**config.mk**
```make
export PLATFORM = asap7
export DESIGN_NAME = wb_ep_txfifo
export DESIGN_NICKNAME = d
export VERILOG_FILES = /design/src/rtl/wb_ep_txfifo_pkg.sv /design/src/rtl/wb_ep_txfifo_fifo_sync.sv /design/src/rtl/wb_ep_txfifo.sv
export SDC_FILE = /design/constraint.sdc
export NUM_CORES = 1
export LEC_CHECK = 0
export BUFFER_PORTS_ARGS = -buffer_cell BUFx4_ASAP7_75t_R
export CORE_ASPECT_RATIO = 0.7
export CORE_UTILIZATION = 31
export CORNER = BC
export DETAILED_ROUTE_END_ITERATION = 8
export GPL_ROUTABILITY_DRIVEN = 0
export PLACE_DENSITY = 0.51
export SYNTH_ARGS = -nofsm -noshare
export SYNTH_HDL_FRONTEND = slang
export SYNTH_SLANG_ARGS = --single-unit
```
**constraint.sdc**
```tcl
# times in ps, capacitances in fF
create_clock -name clk -period 605 [get_ports clk]
set_clock_uncertainty 10 [all_clocks]
set_input_delay 0 -clock clk [delete_from_list [all_inputs] [get_ports clk]]
set_output_delay 0 -clock clk [all_outputs]
set_load 10 [all_outputs]
```
**src/rtl/wb_ep_txfifo_pkg.sv**
```systemverilog
// Shared register map, bit positions and FSM state type for the
// Wishbone-to-EP-buffer TX staging FIFO.
package wb_ep_txfifo_pkg;
   localparam logic [1:0] REG_DATA   = 2'd0;
   localparam logic [1:0] REG_CTRL   = 2'd1;
   localparam logic [1:0] REG_STATUS = 2'd2;

   localparam int CTRL_START_BIT  = 31;
   localparam int CTRL_IRQ_EN_BIT = 30;
   localparam int STAT_BUSY_BIT   = 8;
   localparam int STAT_DONE_BIT   = 9;
   localparam int STAT_OVF_BIT    = 10;

   typedef enum logic {
      ST_IDLE = 1'b0,
      ST_COPY = 1'b1
   } state_t;
endpackage

```
**src/rtl/wb_ep_txfifo_fifo_sync.sv**
```systemverilog
// Single-clock FIFO with show-ahead read data; a push while full is only
// accepted when a pop frees a slot in the same cycle.
module fifo_sync #(
   parameter int WIDTH = 32,
   parameter int DEPTH = 16,
   parameter int LW    = 5
) (
   input  logic             clk,
   input  logic             rst,
   input  logic             wr_ena,
   input  logic [WIDTH-1:0] wr_data,
   input  logic             rd_ena,
   output logic [WIDTH-1:0] rd_data,
   output logic             full,
   output logic             empty,
   output logic [LW-1:0]    level
);
   localparam int AW = $clog2(DEPTH);
   localparam logic [LW-1:0] FULL_LEVEL = LW'(DEPTH);

   logic [WIDTH-1:0] mem [DEPTH];
   logic [AW-1:0]    wr_ptr_reg;
   logic [AW-1:0]    rd_ptr_reg;
   logic [LW-1:0]    level_reg;
   logic             wr_ok;
   logic             rd_ok;

   assign full    = (level_reg == FULL_LEVEL);
   assign empty   = (level_reg == '0);
   assign level   = level_reg;
   assign rd_ok   = rd_ena & ~empty;
   assign wr_ok   = wr_ena & (~full | rd_ok);
   assign rd_data = mem[rd_ptr_reg];

   always_ff @(posedge clk) begin
      if (wr_ok) begin
         mem[wr_ptr_reg] <= wr_data;
      end
   end

   always_ff @(posedge clk) begin
      if (rst) begin
         wr_ptr_reg <= '0;
         rd_ptr_reg <= '0;
         level_reg  <= '0;
      end else begin
         if (wr_ok) begin
            wr_ptr_reg <= wr_ptr_reg + 1'b1;
         end
         if (rd_ok) begin
            rd_ptr_reg <= rd_ptr_reg + 1'b1;
         end
         case ({wr_ok, rd_ok})
            2'b10:   level_reg <= level_reg + 1'b1;
            2'b01:   level_reg <= level_reg - 1'b1;
            default: level_reg <= level_reg;
         endcase
      end
   end
endmodule

```
**src/rtl/wb_ep_txfifo.sv**
```systemverilog
// Wishbone slave staging words in a FIFO and copying a programmed count of
// them into the USB EP TX buffer, with a completion interrupt.
module wb_ep_txfifo
   import wb_ep_txfifo_pkg::*;
#(
   parameter int DEPTH = 16,
   parameter int LW    = 5
) (
   input  logic        clk,
   input  logic        rst,
   input  logic [1:0]  wb_addr,
   input  logic [31:0] wb_wdata,
   output logic [31:0] wb_rdata,
   input  logic        wb_we,
   input  logic        wb_cyc,
   input  logic        wb_stb,
   output logic        wb_ack,
   output logic [8:0]  ep_tx_addr,
   output logic [31:0] ep_tx_data,
   output logic        ep_tx_we,
   output logic        irq
);
   state_t         state_reg, state_next;
   logic           wb_ack_reg;
   logic [31:0]    wb_rdata_reg;
   logic [8:0]     base_reg;
   logic [LW-1:0]  len_reg;
   logic           irq_en_reg;
   logic           done_reg;
   logic           ovf_reg;
   logic           last_reg;
   logic [8:0]     ptr_reg;
   logic [LW-1:0]  remaining_reg;
   logic [8:0]     ep_tx_addr_reg;
   logic [31:0]    ep_tx_data_reg;
   logic           ep_tx_we_reg;

   logic           req, wr_req, push, ctrl_wr, status_wr, start_cmd;
   logic           pop, start_run, start_empty, last_pop;
   logic [LW-1:0]  len_wr;
   logic [31:0]    rd_mux;
   logic [31:0]    fifo_rd_data;
   logic           fifo_full, fifo_empty;
   logic [LW-1:0]  fifo_level;

   assign req       = wb_cyc & wb_stb & ~wb_ack_reg;
   assign wr_req    = req & wb_we;
   assign push      = wr_req & (wb_addr == REG_DATA);
   assign ctrl_wr   = wr_req & (wb_addr == REG_CTRL);
   assign status_wr = wr_req & (wb_addr == REG_STATUS);
   assign start_cmd = ctrl_wr & wb_wdata[CTRL_START_BIT];
   assign len_wr    = wb_wdata[LW+15:16];

   fifo_sync #(.WIDTH(32), .DEPTH(DEPTH), .LW(LW)) u_fifo (
      .clk     (clk),
      .rst     (rst),
      .wr_ena  (push),
      .wr_data (wb_wdata),
      .rd_ena  (pop),
      .rd_data (fifo_rd_data),
      .full    (fifo_full),
      .empty   (fifo_empty),
      .level   (fifo_level)
   );

   always_ff @(posedge clk) begin
      if (rst) begin
         state_reg <= ST_IDLE;
      end else begin
         state_reg <= state_next;
      end
   end

   always_comb begin
      state_next  = state_reg;
      pop         = 1'b0;
      start_run   = 1'b0;
      start_empty = 1'b0;
      last_pop    = 1'b0;
      case (state_reg)
         ST_IDLE: begin
            if (start_cmd) begin
               if (len_wr != '0) begin
                  start_run  = 1'b1;
                  state_next = ST_COPY;
               end else begin
                  start_empty = 1'b1;
               end
            end
         end
         ST_COPY: begin
            if (!fifo_empty) begin
               pop = 1'b1;
               if (remaining_reg == LW'(1)) begin
                  last_pop   = 1'b1;
                  state_next = ST_IDLE;
               end
            end
         end
         default: state_next = ST_IDLE;
      endcase
   end

   always_comb begin
      rd_mux = '0;
      case (wb_addr)
         REG_CTRL: begin
            rd_mux[8:0]             = base_reg;
            rd_mux[LW+15:16]        = len_reg;
            rd_mux[CTRL_IRQ_EN_BIT] = irq_en_reg;
         end
         REG_STATUS: begin
            rd_mux[LW-1:0]        = fifo_level;
            rd_mux[STAT_BUSY_BIT] = (state_reg == ST_COPY);
            rd_mux[STAT_DONE_BIT] = done_reg;
            rd_mux[STAT_OVF_BIT]  = ovf_reg;
         end
         default: rd_mux = '0;
      endcase
   end

   always_ff @(posedge clk) begin
      if (rst) begin
         wb_ack_reg     <= 1'b0;
         wb_rdata_reg   <= '0;
         base_reg       <= '0;
         len_reg        <= '0;
         irq_en_reg     <= 1'b0;
         done_reg       <= 1'b0;
         ovf_reg        <= 1'b0;
         last_reg       <= 1'b0;
         ptr_reg        <= '0;
         remaining_reg  <= '0;
         ep_tx_addr_reg <= '0;
         ep_tx_data_reg <= '0;
         ep_tx_we_reg   <= 1'b0;
      end else begin
         wb_ack_reg   <= req;
         wb_rdata_reg <= (req && !wb_we) ? rd_mux : '0;
         // Fields are staged even mid-copy so the next run picks them up.
         if (ctrl_wr) begin
            base_reg   <= wb_wdata[8:0];
            len_reg    <= len_wr;
            irq_en_reg <= wb_wdata[CTRL_IRQ_EN_BIT];
         end
         if (start_run) begin
            ptr_reg       <= wb_wdata[8:0];
            remaining_reg <= len_wr;
         end else if (pop) begin
            ptr_reg       <= ptr_reg + 9'd1;
            remaining_reg <= remaining_reg - LW'(1);
         end
         ep_tx_we_reg <= pop;
         if (pop) begin
            ep_tx_addr_reg <= ptr_reg;
            ep_tx_data_reg <= fifo_rd_data;
         end
         // DONE lands one cycle after the final EP write strobe.
         last_reg <= last_pop;
         if (last_reg || start_empty) begin
            done_reg <= 1'b1;
         end else if (status_wr && wb_wdata[STAT_DONE_BIT]) begin
            done_reg <= 1'b0;
         end
         if (push && fifo_full && !pop) begin
            ovf_reg <= 1'b1;
         end else if (status_wr && wb_wdata[STAT_OVF_BIT]) begin
            ovf_reg <= 1'b0;
         end
      end
   end

   assign wb_ack     = wb_ack_reg;
   assign wb_rdata   = wb_rdata_reg;
   assign ep_tx_addr = ep_tx_addr_reg;
   assign ep_tx_data = ep_tx_data_reg;
   assign ep_tx_we   = ep_tx_we_reg;
   assign irq        = done_reg & irq_en_reg;
endmodule

```
**asap7_excerpts/config.mk**
```make
# From asap7/config.mk (excerpt)
# The design's config.mk overrides what is set with ?=.
export DONT_USE_CELLS          = *x1p*_ASAP7* *xp*_ASAP7*
export DONT_USE_CELLS          += SDF* ICG*
export IO_PLACER_H             ?= M4
export IO_PLACER_V             ?= M5
export MIN_ROUTING_LAYER       ?= M2
export MIN_CLK_ROUTING_LAYER   ?= M4
export MAX_ROUTING_LAYER       ?= M7
```
**asap7_excerpts/tech.lef**
```lef
# From asap7/lef/asap7_tech_1x_201209.lef (excerpt)
LAYER M2
  TYPE ROUTING ;
  DIRECTION HORIZONTAL ;
  WIDTH 0.018 ;
  PITCH 0.045 0.036 ;
END M2
LAYER M3
  TYPE ROUTING ;
  DIRECTION VERTICAL ;
  PITCH 0.036 ;
  WIDTH 0.018 ;
END M3
LAYER M4
  TYPE ROUTING ;
  DIRECTION HORIZONTAL ;
  PITCH 0.048 ;
  WIDTH 0.024 ;
END M4
LAYER M5
  TYPE ROUTING ;
  DIRECTION VERTICAL ;
  PITCH 0.048 ;
  WIDTH 0.024 ;
END M5
LAYER M6
  TYPE ROUTING ;
  DIRECTION HORIZONTAL ;
  PITCH 0.064 ;
  WIDTH 0.032 ;
END M6
LAYER M7
  TYPE ROUTING ;
  DIRECTION VERTICAL ;
  PITCH 0.064 ;
  WIDTH 0.032 ;
  TYPE ROUTING ;
  DIRECTION VERTICAL ;
END M7
# From asap7/lef/asap7sc7p5t_28_R_1x_220121a.lef (excerpt)
SITE asap7sc7p5t
  CLASS CORE ;
  SIZE 0.054 BY 0.270 ;
END asap7sc7p5t
```
**asap7_excerpts/setRC.tcl**
```tcl
# From asap7/setRC.tcl (excerpt)
# kohm/um and fF/um, for estimates until the routed wires are extracted.
set_layer_rc -layer M2 -resistance 4.62311E-02 -capacitance 1.84542E-01
set_layer_rc -layer M3 -resistance 3.63251E-02 -capacitance 1.53955E-01
set_layer_rc -layer M4 -resistance 2.03083E-02 -capacitance 1.89434E-01
set_layer_rc -layer M5 -resistance 1.93005E-02 -capacitance 1.71593E-01
set_layer_rc -layer M6 -resistance 1.18619E-02 -capacitance 1.76146E-01
set_layer_rc -layer M7 -resistance 1.25311E-02 -capacitance 1.47030E-01
set_wire_rc -signal -resistance 3.23151E-02 -capacitance 1.73323E-01
set_wire_rc -clock -resistance 5.13971E-02 -capacitance 1.44549E-01
```
**asap7_excerpts/cells.lib**
```liberty
/* An excerpt, not the whole library; the values are those that the flow read. Cells: for some kinds
   of gate, the type with the most instances after synthesis of the first run. It also covers part
   of the worst setup path after layout of the first run. Delay tables are given for some arcs of
   that path, cut to the rows and columns near its slews and loads. Where several tables fit an
   arc's edges, the slowest sets its delay; tables that set no delay on this path are left out. All
   files have the units and conditions of the first. Other cells, attributes and tables are omitted.
   */
/* asap7/lib/NLDM/asap7sc7p5t_INVBUF_RVT_FF_nldm_220122.lib.gz */
library (asap7sc7p5t_INVBUF_RVT_FF_nldm_211120) {
  delay_model : table_lookup;
  capacitive_load_unit (1,ff);
  leakage_power_unit : "1pW";
  time_unit : "1ps";
  voltage_unit : "1V";
  input_threshold_pct_fall : 50;
  input_threshold_pct_rise : 50;
  nom_temperature : 0;
  nom_voltage : 0.77;
  output_threshold_pct_fall : 50;
  output_threshold_pct_rise : 50;
  slew_lower_threshold_pct_fall : 10;
  slew_lower_threshold_pct_rise : 10;
  slew_upper_threshold_pct_fall : 90;
  slew_upper_threshold_pct_rise : 90;
  operating_conditions (PVT_0P77V_0C) {
    process : 1;
    temperature : 0;
    voltage : 0.77;
  }
  lu_table_template (delay_template_7x7_x1) {
    variable_1 : input_net_transition;
    variable_2 : total_output_net_capacitance;
  }
  cell (BUFx3_ASAP7_75t_R) {
    area : 0.08748;
    pin (Y) {
      direction : output;
      function : "A";
      timing () {
        related_pin : "A";
        timing_sense : positive_unate;
        timing_type : combinational;
        cell_fall (delay_template_7x7_x1) {
          index_1 ("80, 160");
          index_2 ("23.04, 46.08, 92.16");
          values ( \
            "47.0131, 64.9496, 100.498", \
            "56.6964, 74.5096, 110.114" \
          );
        }
      }
    }
    pin (A) {
      direction : input;
      capacitance : 0.693513;
    }
  }
}
/* asap7/lib/NLDM/asap7sc7p5t_OA_RVT_FF_nldm_211120.lib.gz */
library (asap7sc7p5t_OA_RVT_FF_nldm_211120) {
  lu_table_template (delay_template_7x7_x1) {
    variable_1 : input_net_transition;
    variable_2 : total_output_net_capacitance;
  }
  cell (OA211x2_ASAP7_75t_R) {
    area : 0.11664;
    pin (Y) {
      direction : output;
      function : "(A1 * B * C) + (A2 * B * C)";
      timing () {
        related_pin : "B";
        timing_sense : positive_unate;
        timing_type : combinational;
        when : "(A1 * A2 * C)";
        cell_fall (delay_template_7x7_x1) {
          index_1 ("5, 10");
          index_2 ("1.44, 2.88, 5.76");
          values ( \
            "25.5709, 28.4498, 33.0229", \
            "27.1545, 30.0301, 34.6137" \
          );
        }
      }
    }
    pin (A1) {
      direction : input;
      capacitance : 0.541166;
    }
    pin (A2) {
      direction : input;
      capacitance : 0.570419;
    }
    pin (B) {
      direction : input;
      capacitance : 0.437017;
    }
    pin (C) {
      direction : input;
      capacitance : 0.447261;
    }
  }
  cell (OA21x2_ASAP7_75t_R) {
    area : 0.10206;
    leakage_power () {
      value : 118.393;
    }
    pin (Y) {
      direction : output;
      function : "(A1 * B) + (A2 * B)";
    }
    pin (A1) {
      direction : input;
      capacitance : 0.618357;
    }
    pin (A2) {
      direction : input;
      capacitance : 0.64849;
    }
    pin (B) {
      direction : input;
      capacitance : 0.636321;
    }
  }
}
/* asap7/lib/NLDM/asap7sc7p5t_SIMPLE_RVT_FF_nldm_211120.lib.gz */
library (asap7sc7p5t_SIMPLE_RVT_FF_nldm_250407) {
  lu_table_template (delay_template_7x7) {
    variable_1 : input_net_transition;
    variable_2 : total_output_net_capacitance;
  }
  cell (NAND2x1_ASAP7_75t_R) {
    area : 0.08748;
    cell_leakage_power : 73.0228;
    leakage_power () {
      value : 73.0228;
    }
    pin (Y) {
      direction : output;
      function : "(!A) + (!B)";
    }
    pin (A) {
      direction : input;
      capacitance : 1.07898;
    }
    pin (B) {
      direction : input;
      capacitance : 1.08055;
    }
  }
  cell (OR2x2_ASAP7_75t_R) {
    area : 0.08748;
    pin (Y) {
      direction : output;
      function : "(A) + (B)";
      timing () {
        related_pin : "B";
        timing_sense : positive_unate;
        timing_type : combinational;
        cell_fall (delay_template_7x7) {
          index_1 ("40, 80, 160, 320");
          index_2 ("23.04, 46.08");
          values ( \
            "53.0628, 79.912", \
            "59.873, 86.7579", \
            "69.2089, 96.2105", \
            "83.0302, 109.82" \
          );
        }
      }
    }
    pin (A) {
      direction : input;
      capacitance : 0.574119;
    }
    pin (B) {
      direction : input;
      capacitance : 0.572042;
    }
  }
}
/* asap7/lib/NLDM/asap7sc7p5t_SEQ_RVT_FF_nldm_220123.lib */
library (asap7sc7p5t_SEQ_RVT_FF_nldm_220123) {
  lu_table_template (delay_template_7x7) {
    variable_1 : input_net_transition;
    variable_2 : total_output_net_capacitance;
  }
  cell (DFFHQNx1_ASAP7_75t_R) {
    area : 0.2916;
    leakage_power () {
      value : 150.698;
    }
    pin (QN) {
      direction : output;
      function : "IQN";
    }
    pin (CLK) {
      direction : input;
      capacitance : 0.52201;
    }
    pin (D) {
      direction : input;
      capacitance : 0.62135;
    }
    ff (IQN,IQNN) {
      clocked_on : "CLK";
      next_state : "!D";
    }
  }
  cell (DFFHQNx2_ASAP7_75t_R) {
    area : 0.30618;
    pin (QN) {
      direction : output;
      function : "IQN";
      timing () {
        related_pin : "CLK";
        timing_sense : non_unate;
        timing_type : rising_edge;
        cell_fall (delay_template_7x7) {
          index_1 ("5, 10, 20");
          index_2 ("23.04, 46.08");
          values ( \
            "76.102, 104.324", \
            "77.669, 105.848", \
            "80.403, 108.583" \
          );
        }
      }
    }
    pin (CLK) {
      direction : input;
      capacitance : 0.521959;
    }
    pin (D) {
      direction : input;
      capacitance : 0.621553;
    }
    ff (IQN,IQNN) {
      clocked_on : "CLK";
      next_state : "!D";
    }
  }
}
```
# Word level (Yosys, flattened, before mapping)

Memories as Yosys holds them, arrays and structs flattened. A register that Yosys moved wholly into a read port is not among the register bits.
Cells that the tools add are included.

Memory bits (read-only): 0
Register bits after elaboration: 89
Bits in writable memories: 512
Latch bits: 0
Memories: 1

Eq/ne operators: 6
Reductions and logical operators: 19
Order comparisons: 0
Bitwise operators: 18
Multiply operators: 0
Divide/modulo/power cells: 0
Shift operators: 0
Add/subtract/negate cells: 6
Mux-type cells: 25

Memories:

| name       | words | bits a word | read ports | clocked after Yosys merged registers in | wr ports | line                         | RTL |
|---|---|---|---|---|---|---|---|
| u_fifo.mem | 16    | 32          | 1          | 1                                       | 1        | wb_ep_txfifo_fifo_sync.sv:21 | `logic [WIDTH-1:0] mem [DEPTH];` |

Operator list:

| cell                | count |
|---|---|
| $pmux 5 s2          | 2 |
| $mux 9              | 2 |
| $mux 1              | 17 |
| $and 1x1->1         | 10 |
| $mux 5              | 2 |
| $sub 5x1->5 const B | 2 |
| $add 9x1->9 const B | 1 |
| $reduce_or 3->1     | 3 |
| $add 4x1->4 const B | 2 |
| $reduce_bool 2->1   | 4 |
| $not 1->1           | 7 |
| $add 5x1->5 const B | 1 |
| $eq 5x1->1 const B  | 1 |
| $eq 5x5->1 const B  | 1 |
| $logic_and 1x1->1   | 5 |
| $logic_not 5->1     | 1 |
| $reduce_bool 5->1   | 1 |
| $eq 2x1->1 const B  | 2 |
| $eq 2x2->1 const B  | 2 |
| $pmux 1 s2          | 2 |
| $logic_not 1->1     | 2 |
| $logic_not 2->1     | 1 |
| $reduce_or 2->1     | 1 |
| $logic_or 1x1->1    | 1 |
| $or 1x1->1          | 1 |

# Depth between registers and ports, before layout

Gate-level depths: netlist of the first run.

Word-level depth: 9
Depth in mapped cells: 12
Depth with buffers taken out: 12

# Hierarchy

From an unflattened synthesis of the first run, not the netlist that was laid out.

Cells, all modules: 3316
Area total of the unflattened synthesis: 418.796 um^2

Modules (own cells, without submodules):

| module       | area an instance (um^2) | cells an instance | instances | seq. area each (um^2) |
|---|---|---|---|---|
| fifo_sync    | 359.878                 | 2862              | 1         | 154.256 |
| wb_ep_txfifo | 58.918                  | 454               | 1         | 27.119 |

# Worst setup path after synthesis of the first run

No wires, ideal clock.

Path type: register -> register
Start: reg u_fifo.level_reg[3], in the netlist u_fifo.level[3]
End: reg u_fifo.level_reg[3], in the netlist u_fifo.level[3]
Slack: 304.8 ps
Buffers on the path: 0
Data arrival time: 275.2 ps
Stages on the path, launching flop included: 13
Required time: 580.0 ps
Path through: DFFHQNx1 -> AND5x2 -> NOR2x2 -> NAND2x2 -> INVx2 -> FAx1 -> INVx1 -> FAx1 -> INVx1 -> OA21x2 -> AO32x1 -> XNOR2x2 -> AND2x2

Cells in the longest elaborated chain, start to end: 8
Elaborated cells on any way between the ends: 15

RTL lines:

| element                                         | line                         | RTL |
|---|---|---|
| start, declared                                 | wb_ep_txfifo_fifo_sync.sv:24 | `logic [LW-1:0] level_reg;` |
| start signal, assigned                          | wb_ep_txfifo_fifo_sync.sv:54 | `2'b10: level_reg <= level_reg + 1'b1;` |
| start signal, assigned                          | wb_ep_txfifo_fifo_sync.sv:55 | `2'b01: level_reg <= level_reg - 1'b1;` |
| start signal, assigned                          | wb_ep_txfifo_fifo_sync.sv:56 | `default: level_reg <= level_reg;` |
| $logic_not 5->1                                 | wb_ep_txfifo_fifo_sync.sv:29 | `assign empty = (level_reg == '0);` |
| $mux 1                                          | wb_ep_txfifo.sv:92           | `if (!fifo_empty) begin` |
| $mux 1                                          | wb_ep_txfifo.sv:80           | `case (state_reg)` |
| $and 1x1->1                                     | wb_ep_txfifo_fifo_sync.sv:31 | `assign rd_ok = rd_ena & ~empty;` |
| $or 1x1->1                                      | wb_ep_txfifo_fifo_sync.sv:32 | `assign wr_ok = wr_ena & (~full \| rd_ok);` |
| $and 1x1->1                                     | wb_ep_txfifo_fifo_sync.sv:32 |  |
| $eq 2x1->1 or $eq 2x2->1 (tied branches)        | wb_ep_txfifo_fifo_sync.sv:53 | `case ({wr_ok, rd_ok})` |
| $pmux 5 s2 or $reduce_bool 2->1 (tied branches) | -                            |  |

Parallel ways exist; a longest one is shown, timed or not.
A chain may end at the register's enable or synchronous reset.

# Use of the excerpt's cells after synthesis of the first run

Instances and area:

| cell type                     | count | area of all instances (um^2) |
|---|---|---|
| NAND2x1                       | 811   | 70.946 |
| DFFHQNx1                      | 618   | 180.209 |
| OA21x2                        | 531   | 54.194 |
| OA211x2                       | 313   | 36.508 |
| BUFx3                         | 52    | 4.549 |
| OR2x2                         | 12    | 1.050 |
| types not in the excerpt (33) | 848   | 67.214 |
| total                         | 3185  | 414.670 |

# Slew, load and delay along the final worst setup path of the first run

Extracted parasitics: loads include the wires, and delays are computed at the effective capacitance, not at the whole load.

Path type: register -> register
Launch clock arrival: 64.3 ps

Arcs:

| cell type | arc     | edge in and out | input wire delay (ps) | slew at the input (ps) | output load (fF) | arc delay (ps) |
|---|---|---|---|---|---|---|
| DFFHQNx2  | CLK->QN | rise->fall      | 0.0                   | 14.1                   | 39.28            | 90.8 |
| BUFx3     | A->Y    | fall->fall      | 18.8                  | 133.6                  | 55.88            | 71.8 |
| OR2x2     | B->Y    | fall->fall      | 18.3                  | 119.2                  | 37.98            | 76.1 |
| OA33x2    | B3->Y   | fall->fall      | 13.4                  | 115.7                  | 0.69             | 46.6 |
| AO21x1    | A2->Y   | fall->fall      | 0.1                   | 12.8                   | 0.70             | 15.5 |
| OA211x2   | B->Y    | fall->fall      | 0.1                   | 9.7                    | 0.65             | 25.5 |

Data arrival time: 441.2 ps
Required time: 657.6 ps
Slack: 216.4 ps

==> results.sh, run 1 <==
export IMPL_numCtsBuffers=34
export IMPL_dieArea_um2=1490
export IMPL_fin_tns_setup_ps=0
export IMPL_final_common_cell="NAND2x1"
export IMPL_synth_distinct_cells=39
export IMPL_post_route_period_util=0.642
export IMPL_vdd_drop_max_v=0.00310
export IMPL_syn_area_per_cell_um2=0.130
export IMPL_crit_chain="BUFx3, OR2x2, OA33x2, AO21x1, OA211x2"
export IMPL_grt_pass1_vias=23700
export IMPL_critical_path_max_fanout=61
export IMPL_critPathBufInv=1
export IMPL_setup_ws_ps=216
export IMPL_dp_hpwl_mm=5.59
export IMPL_fp_row_count=113
export IMPL_worstMarginPinSlew_ps=294
export IMPL_num_nets_final=3295
export IMPL_power_density_nw_per_um2=7610
export IMPL_core_um2=1330
export IMPL_rsz0062_at_grt="no"
export IMPL_clk_transition_reported_paths_ps=18
export IMPL_r2r_slack_ps=216
export IMPL_endpoint_kind="flip-flop"
export IMPL_fin_crit_ps=389
export IMPL_cts_root_buf="BUFx16f"
export IMPL_drc_errors=0
export IMPL_wl_mm=10.1
export IMPL_clock_latency_ps=69
export IMPL_htree_levels=2
export IMPL_critPathMaxStageDelay_ps=91
export IMPL_drtIter0Drc=602
export IMPL_largest_reg_flops=512
export IMPL_status="completed"
export IMPL_portBuffers=99
export IMPL_critPathKind="flip-flop to flip-flop"
export IMPL_grt_pass1_wl_mm=14.7
export IMPL_maxCapViolCount=0
export IMPL_hp_class="input pin to flip-flop"
export IMPL_hold_violations=0
export IMPL_drive_above_1_share=0.413
export IMPL_setup_viol=0
export IMPL_ys_seq_area_frac=0.435
export IMPL_hold_ws_ps=3.55
export IMPL_maxSlewHeadroom=0.0827
export IMPL_syn_cell_area_um2=415
export IMPL_layout_common_cells="NAND2x1 (811), DFFHQNx1 (615), OA21x2 (531)"
export IMPL_grt_usage=0.0789
export IMPL_ys_flop_type="DFFHQNx1"
export IMPL_path_delay_family="flip-flops"
export IMPL_vias_per_cell=7.83
export IMPL_fmax_mhz=2570
export IMPL_cts_buffer_depth=3
export IMPL_clock_sinks=618
export IMPL_place_ws_ps=223
export IMPL_start_util=0.311
export IMPL_required_ps=658
export IMPL_fp_dieW_um=45.7
export IMPL_cts_tree="done"
export IMPL_drv_slew=0
export IMPL_pin_count=115
export IMPL_vias=27900
export IMPL_synth_seq_cells=618
export IMPL_power_mw=3.38
export IMPL_cp_slowest_cell="DFFHQNx2"
export IMPL_n_antenna_cell=0
export IMPL_synth_cells=3185
export IMPL_utilization=0.334
export IMPL_ys_warn_count=1
export IMPL_area_growth_pct=7.24
export IMPL_wire_per_inst_um=2.84
export IMPL_p_leak_nw=327
export IMPL_setup_worst_path_start_class="flip-flop"
export IMPL_firstDrtPassIters=4
export IMPL_grt_max_degree=122
export IMPL_cp_data_arrival_time_ps=441
export IMPL_postRouteAntennaNets=0
export IMPL_grt_overflow=0
export IMPL_synthArstFlopShare=0
export IMPL_dieHeight_um=32.6
==> per-layer routing <==
| metal | routed length (um) | track usage | up-vias | share of wire |
|---|---|---|---|---|
| M1 | - | - | 10700 | - |
| M4 | 648 | 0.0184 | 143 | 0.064 |
| M3 | 4490 | 0.147 | 1067 | 0.44 |
| M5 | 162 | 0.0102 | 2 | 0.016 |
| M2 | 4810 | 0.210 | 16000 | 0.48 |
| M6 | 0 | 0 | 0 | 0 |
| M7 | 0 | 0 | - | 0 |
==> worst paths after layout <==
path                             start                  to  cells past startpoint
hold / removal            wb_wdata[28]  u_fifo.mem[10][28]                      6
setup / recovery  u_fifo.rd_ptr_reg[1]      ep_tx_data[30]                      5
setup reg to reg  u_fifo.rd_ptr_reg[1]      ep_tx_data[30]                      5
hold reg to reg            base_reg[7]         wb_rdata[7]                      1
==> worst min-delay path, cell delays in order <==
cell and delay [ps]:
BUFx2 10, BUFx2 12, BUFx2 12, BUFx4 17, BUFx2 24, OA21x2 21
==> report_power, final <==
part,internal [mW],switching (mW),leakage (nW)
Sequential,1.58,0.0216,81.5
Clock,1.00,0.588,21.3
Combinational,0.113,0.0844,224
Total,2.69,0.694,327
==> layout make-up <==
class,count,area (um2)
Tie cell,15,0.656
Clock inverter,6,1.04
Inverter,348,15.3
Tap cell,283,8.25
Fill cell,6116,888
Clock buffer,56,20.2
Sequential cell,618,180
Multi-Input combinational cell,1916,192
Timing Repair Buffer,321,27.1
==> logic make-up after synthesis <==
group / Yosys count / share of synthesized area
AO/OA/AOI/OAI: 981 / 0.260
AND/OR/NAND/NOR: 925 / 0.198
XOR/XNOR: 8 / 0.00309
flip-flops: 618 / 0.435
other: 1 / 0.000105
adder cells (fa/ha/maj): 2 / 0.000984
buffers and inverters: 650 / 0.103
==> Yosys cell counts (all sizes together) (8+ instances only) <==
| cell | n | area (um2) |
|---|---|---|
| INV | 348 | 15.2 |
| AO21 | 43 | 3.76 |
| AND2 | 11 | 0.962 |
| OR4 | 15 | 1.53 |
| AOI21 | 9 | 1.05 |
| OR2 | 12 | 1.05 |
| BUF | 302 | 27.6 |
| OA33 | 64 | 9.33 |
| OR5 | 8 | 0.933 |
| NAND2 | 813 | 71.2 |
| DFFHQN | 618 | 180 |
| NOR2 | 29 | 2.60 |
| OR3 | 9 | 0.787 |
| OA21 | 531 | 54.2 |
| OA211 | 313 | 36.5 |
| AND3 | 16 | 1.40 |
==> stage by stage <==
stage	cell area, um2	instances
6_report	445	3563
4_1_cts	445	3563
5_1_grt	445	3563
3_5_place_dp	409	3309
2_1_floorplan	415	3199
3_3_place_gp	409	3309
==> timing repair <==
action	in CTS	in global routing
setup buffers	0	0
endpoints found under the setup margin	0	0
hold buffers	192	0
hold endpoints to repair	576	0
gates resized for setup	0	0
No activity file was read; power rests on OpenSTA's default activity.
==> run 2: changes to the inputs <==
- PLACE_DENSITY: 0.51 -> 0.53
- clock period: 605 -> 320 ps (I/O delays scaled with it)
==> results.sh, run 2 (synthesis gave the netlist of run 1 again) <==
export IMPL_drtIter0Drc=641
export IMPL_setup_ws_ps=17.7
export IMPL_fmax_mhz=3310
export IMPL_htree_levels=2
export IMPL_wire_per_inst_um=2.64
export IMPL_firstDrtPassIters=4
export IMPL_seq_area_um2=180
export IMPL_power_mw=6.27
export IMPL_crit_start="wb_ack"
export IMPL_critPathMaxStageDelay_ps=43
export IMPL_grt_overflow=0
export IMPL_power_density_nw_per_um2=13800
export IMPL_r2r_slack_ps=18
export IMPL_hp_class="input pin to flip-flop"
export IMPL_multi_input_area_um2=192
export IMPL_dieArea_um2=1490
export IMPL_hold_violations=0
export IMPL_nFillCells=6088
export IMPL_postRouteAntennaNets=0
export IMPL_cts_buffer_depth=3
export IMPL_num_nets_final=3378
export IMPL_crit_chain="AND4x2, NAND2x2, BUFx2, NAND2x2, INVx2, FAx1, INVx1, FAx1, INVx1, OA21x2, AO32x1, XNOR2x2, AND2x2"
export IMPL_fin_tns_setup_ps=0
export IMPL_cp_data_arrival_time_ps=355
export IMPL_fin_crit_ps=302
export IMPL_cts_setup_buffers=0
export IMPL_area_growth_pct=9.24
export IMPL_clock_latency_ps=69
export IMPL_dp_hpwl_mm=6.04
export IMPL_required_ps=372
export IMPL_clk_transition_reported_paths_ps=15
export IMPL_portBuffers=99
export IMPL_rsz0062_at_grt="no"
export IMPL_cp_slowest_cell="DFFHQNx1"
export IMPL_cts_root_buf="BUFx16f"
export IMPL_worstMarginPinSlew_ps=131
export IMPL_place_ws_ps=18.8
export IMPL_regToRegEndpoint="u_fifo.level[3]"
export IMPL_finish_instance_area_um2=453
export IMPL_setup_worst_path_start_class="flip-flop"
export IMPL_vias_per_cell=7.70
export IMPL_maxSlewHeadroom=0.591
export IMPL_drc_errors=0
export IMPL_start_util=0.311
export IMPL_postPlaceCellArea_um2=418
export IMPL_maxCapViolCount=0
export IMPL_final_common_cell="NAND2x1"
export IMPL_pin_count=115
export IMPL_drv_slew=0
export IMPL_largest_reg_flops=512
export IMPL_reg2reg_from="wb_ack"
export IMPL_critical_path_max_fanout=8
export IMPL_grt_pass1_wl_mm=14.1
export IMPL_grt_max_degree=81
export IMPL_grt_pass1_vias=23900
export IMPL_fp_row_count=113
export IMPL_vias=28100
export IMPL_drive_above_1_share=0.428
export IMPL_status="completed"
export IMPL_grt_usage=0.0750
export IMPL_cts_tree="done"
export IMPL_core_um2=1330
export IMPL_vdd_drop_max_v=0.00549
export IMPL_post_route_period_util=0.945
export IMPL_worstSetupEndpoint="u_fifo.level[3]"
export IMPL_p_leak_nw=344
export IMPL_setup_viol=0
export IMPL_hold_ws_ps=5.67
export IMPL_n_antenna_cell=0
export IMPL_critPathKind="flip-flop to flip-flop"
export IMPL_fp_dieW_um=45.7
export IMPL_numCtsBuffers=34
export IMPL_reg2reg_depth=13
export IMPL_endpoint_kind="flip-flop"
export IMPL_clock_sinks=618
export IMPL_wl_mm=9.63
export IMPL_dieHeight_um=32.6
export IMPL_layout_common_cells="NAND2x1 (811), DFFHQNx1 (615), OA21x2 (531)"
==> run 2: changes by cell type in the layout (fill, tap and decap cells not counted), sizes merged <==
| cell | delta |
|---|---|
| BUF | +81 |
| INV | +3 |
| CKINVDC | -1 |
==> run 2: layout make-up <==
class / instances / share of cell area
inverters: 348 / 0.0337
multi-input cells: 1916 / 0.423
clock buffers: 54 / 0.0419
tie cells: 15 / 0.00145
clock inverters: 8 / 0.00200
flip-flops and latches: 618 / 0.398
repair buffers: 404 / 0.0813
well taps: 283 / 0.0182
==> run 2: what timing repair did <==
action / 4_1_cts / 5_1_grt
hold endpoints to repair: 575 / 0
gates resized for setup: 0 / 0
hold buffers: 206 / 0
endpoints found under the setup margin: 0 / 0
==> run 2: stage by stage <==
stage | cells | util
floorplan | 3199 | -
global placement | 3378 | 0.314
detailed placement | 3378 | 0.314
CTS | 3646 | 0.340
global route | 3646 | 0.340
finish | 3646 | 0.340
==> run 2: worst min-delay path by stage <==
| stage | start | endpoint | slack (ps) | cells after the start |
|---|---|---|---|---|
| after floorplan | wb_cyc | wb_ack | -8 | 1 |
| after global placement | wb_cyc | wb_ack | 11 | 2 |
| after detailed placement | wb_cyc | wb_ack | 11 | 2 |
| after CTS | wb_wdata[18] | len_reg[2] | 0.03 | 5 |
| after global routing | wb_wdata[18] | len_reg[2] | 4 | 5 |
| final | wb_wdata[18] | len_reg[2] | 6 | 5 |
==> run 2: report_power, final <==
group	total, mW	switching (mW)	internal, mW
Sequential	3.02	0.0407	2.98
Clock	2.87	1.10	1.77
Combinational	0.374	0.160	0.214
Total	6.27	1.30	4.97
==> run 2: routing by layer <==
| layer | vias up | track usage | wire (um) |
|---|---|---|---|
| M6 | 0 | 0 | 0 |
| M7 | - | 0 | 0 |
| M5 | 2 | 0.00882 | 137 |
| M4 | 142 | 0.0146 | 619 |
| M3 | 1106 | 0.139 | 4260 |
| M2 | 16000 | 0.203 | 4610 |
| M1 | 10800 | - | - |
==> run 2: worst max-delay path, delay by kind of cell, from the launching register on <==
kind            cells  cell delay (ps)
simple gates        4               71
buf+inv             4               59
fa+ha+maj           2               51
flops               1               43
compound gates      2               36
xor+xnor            1               21
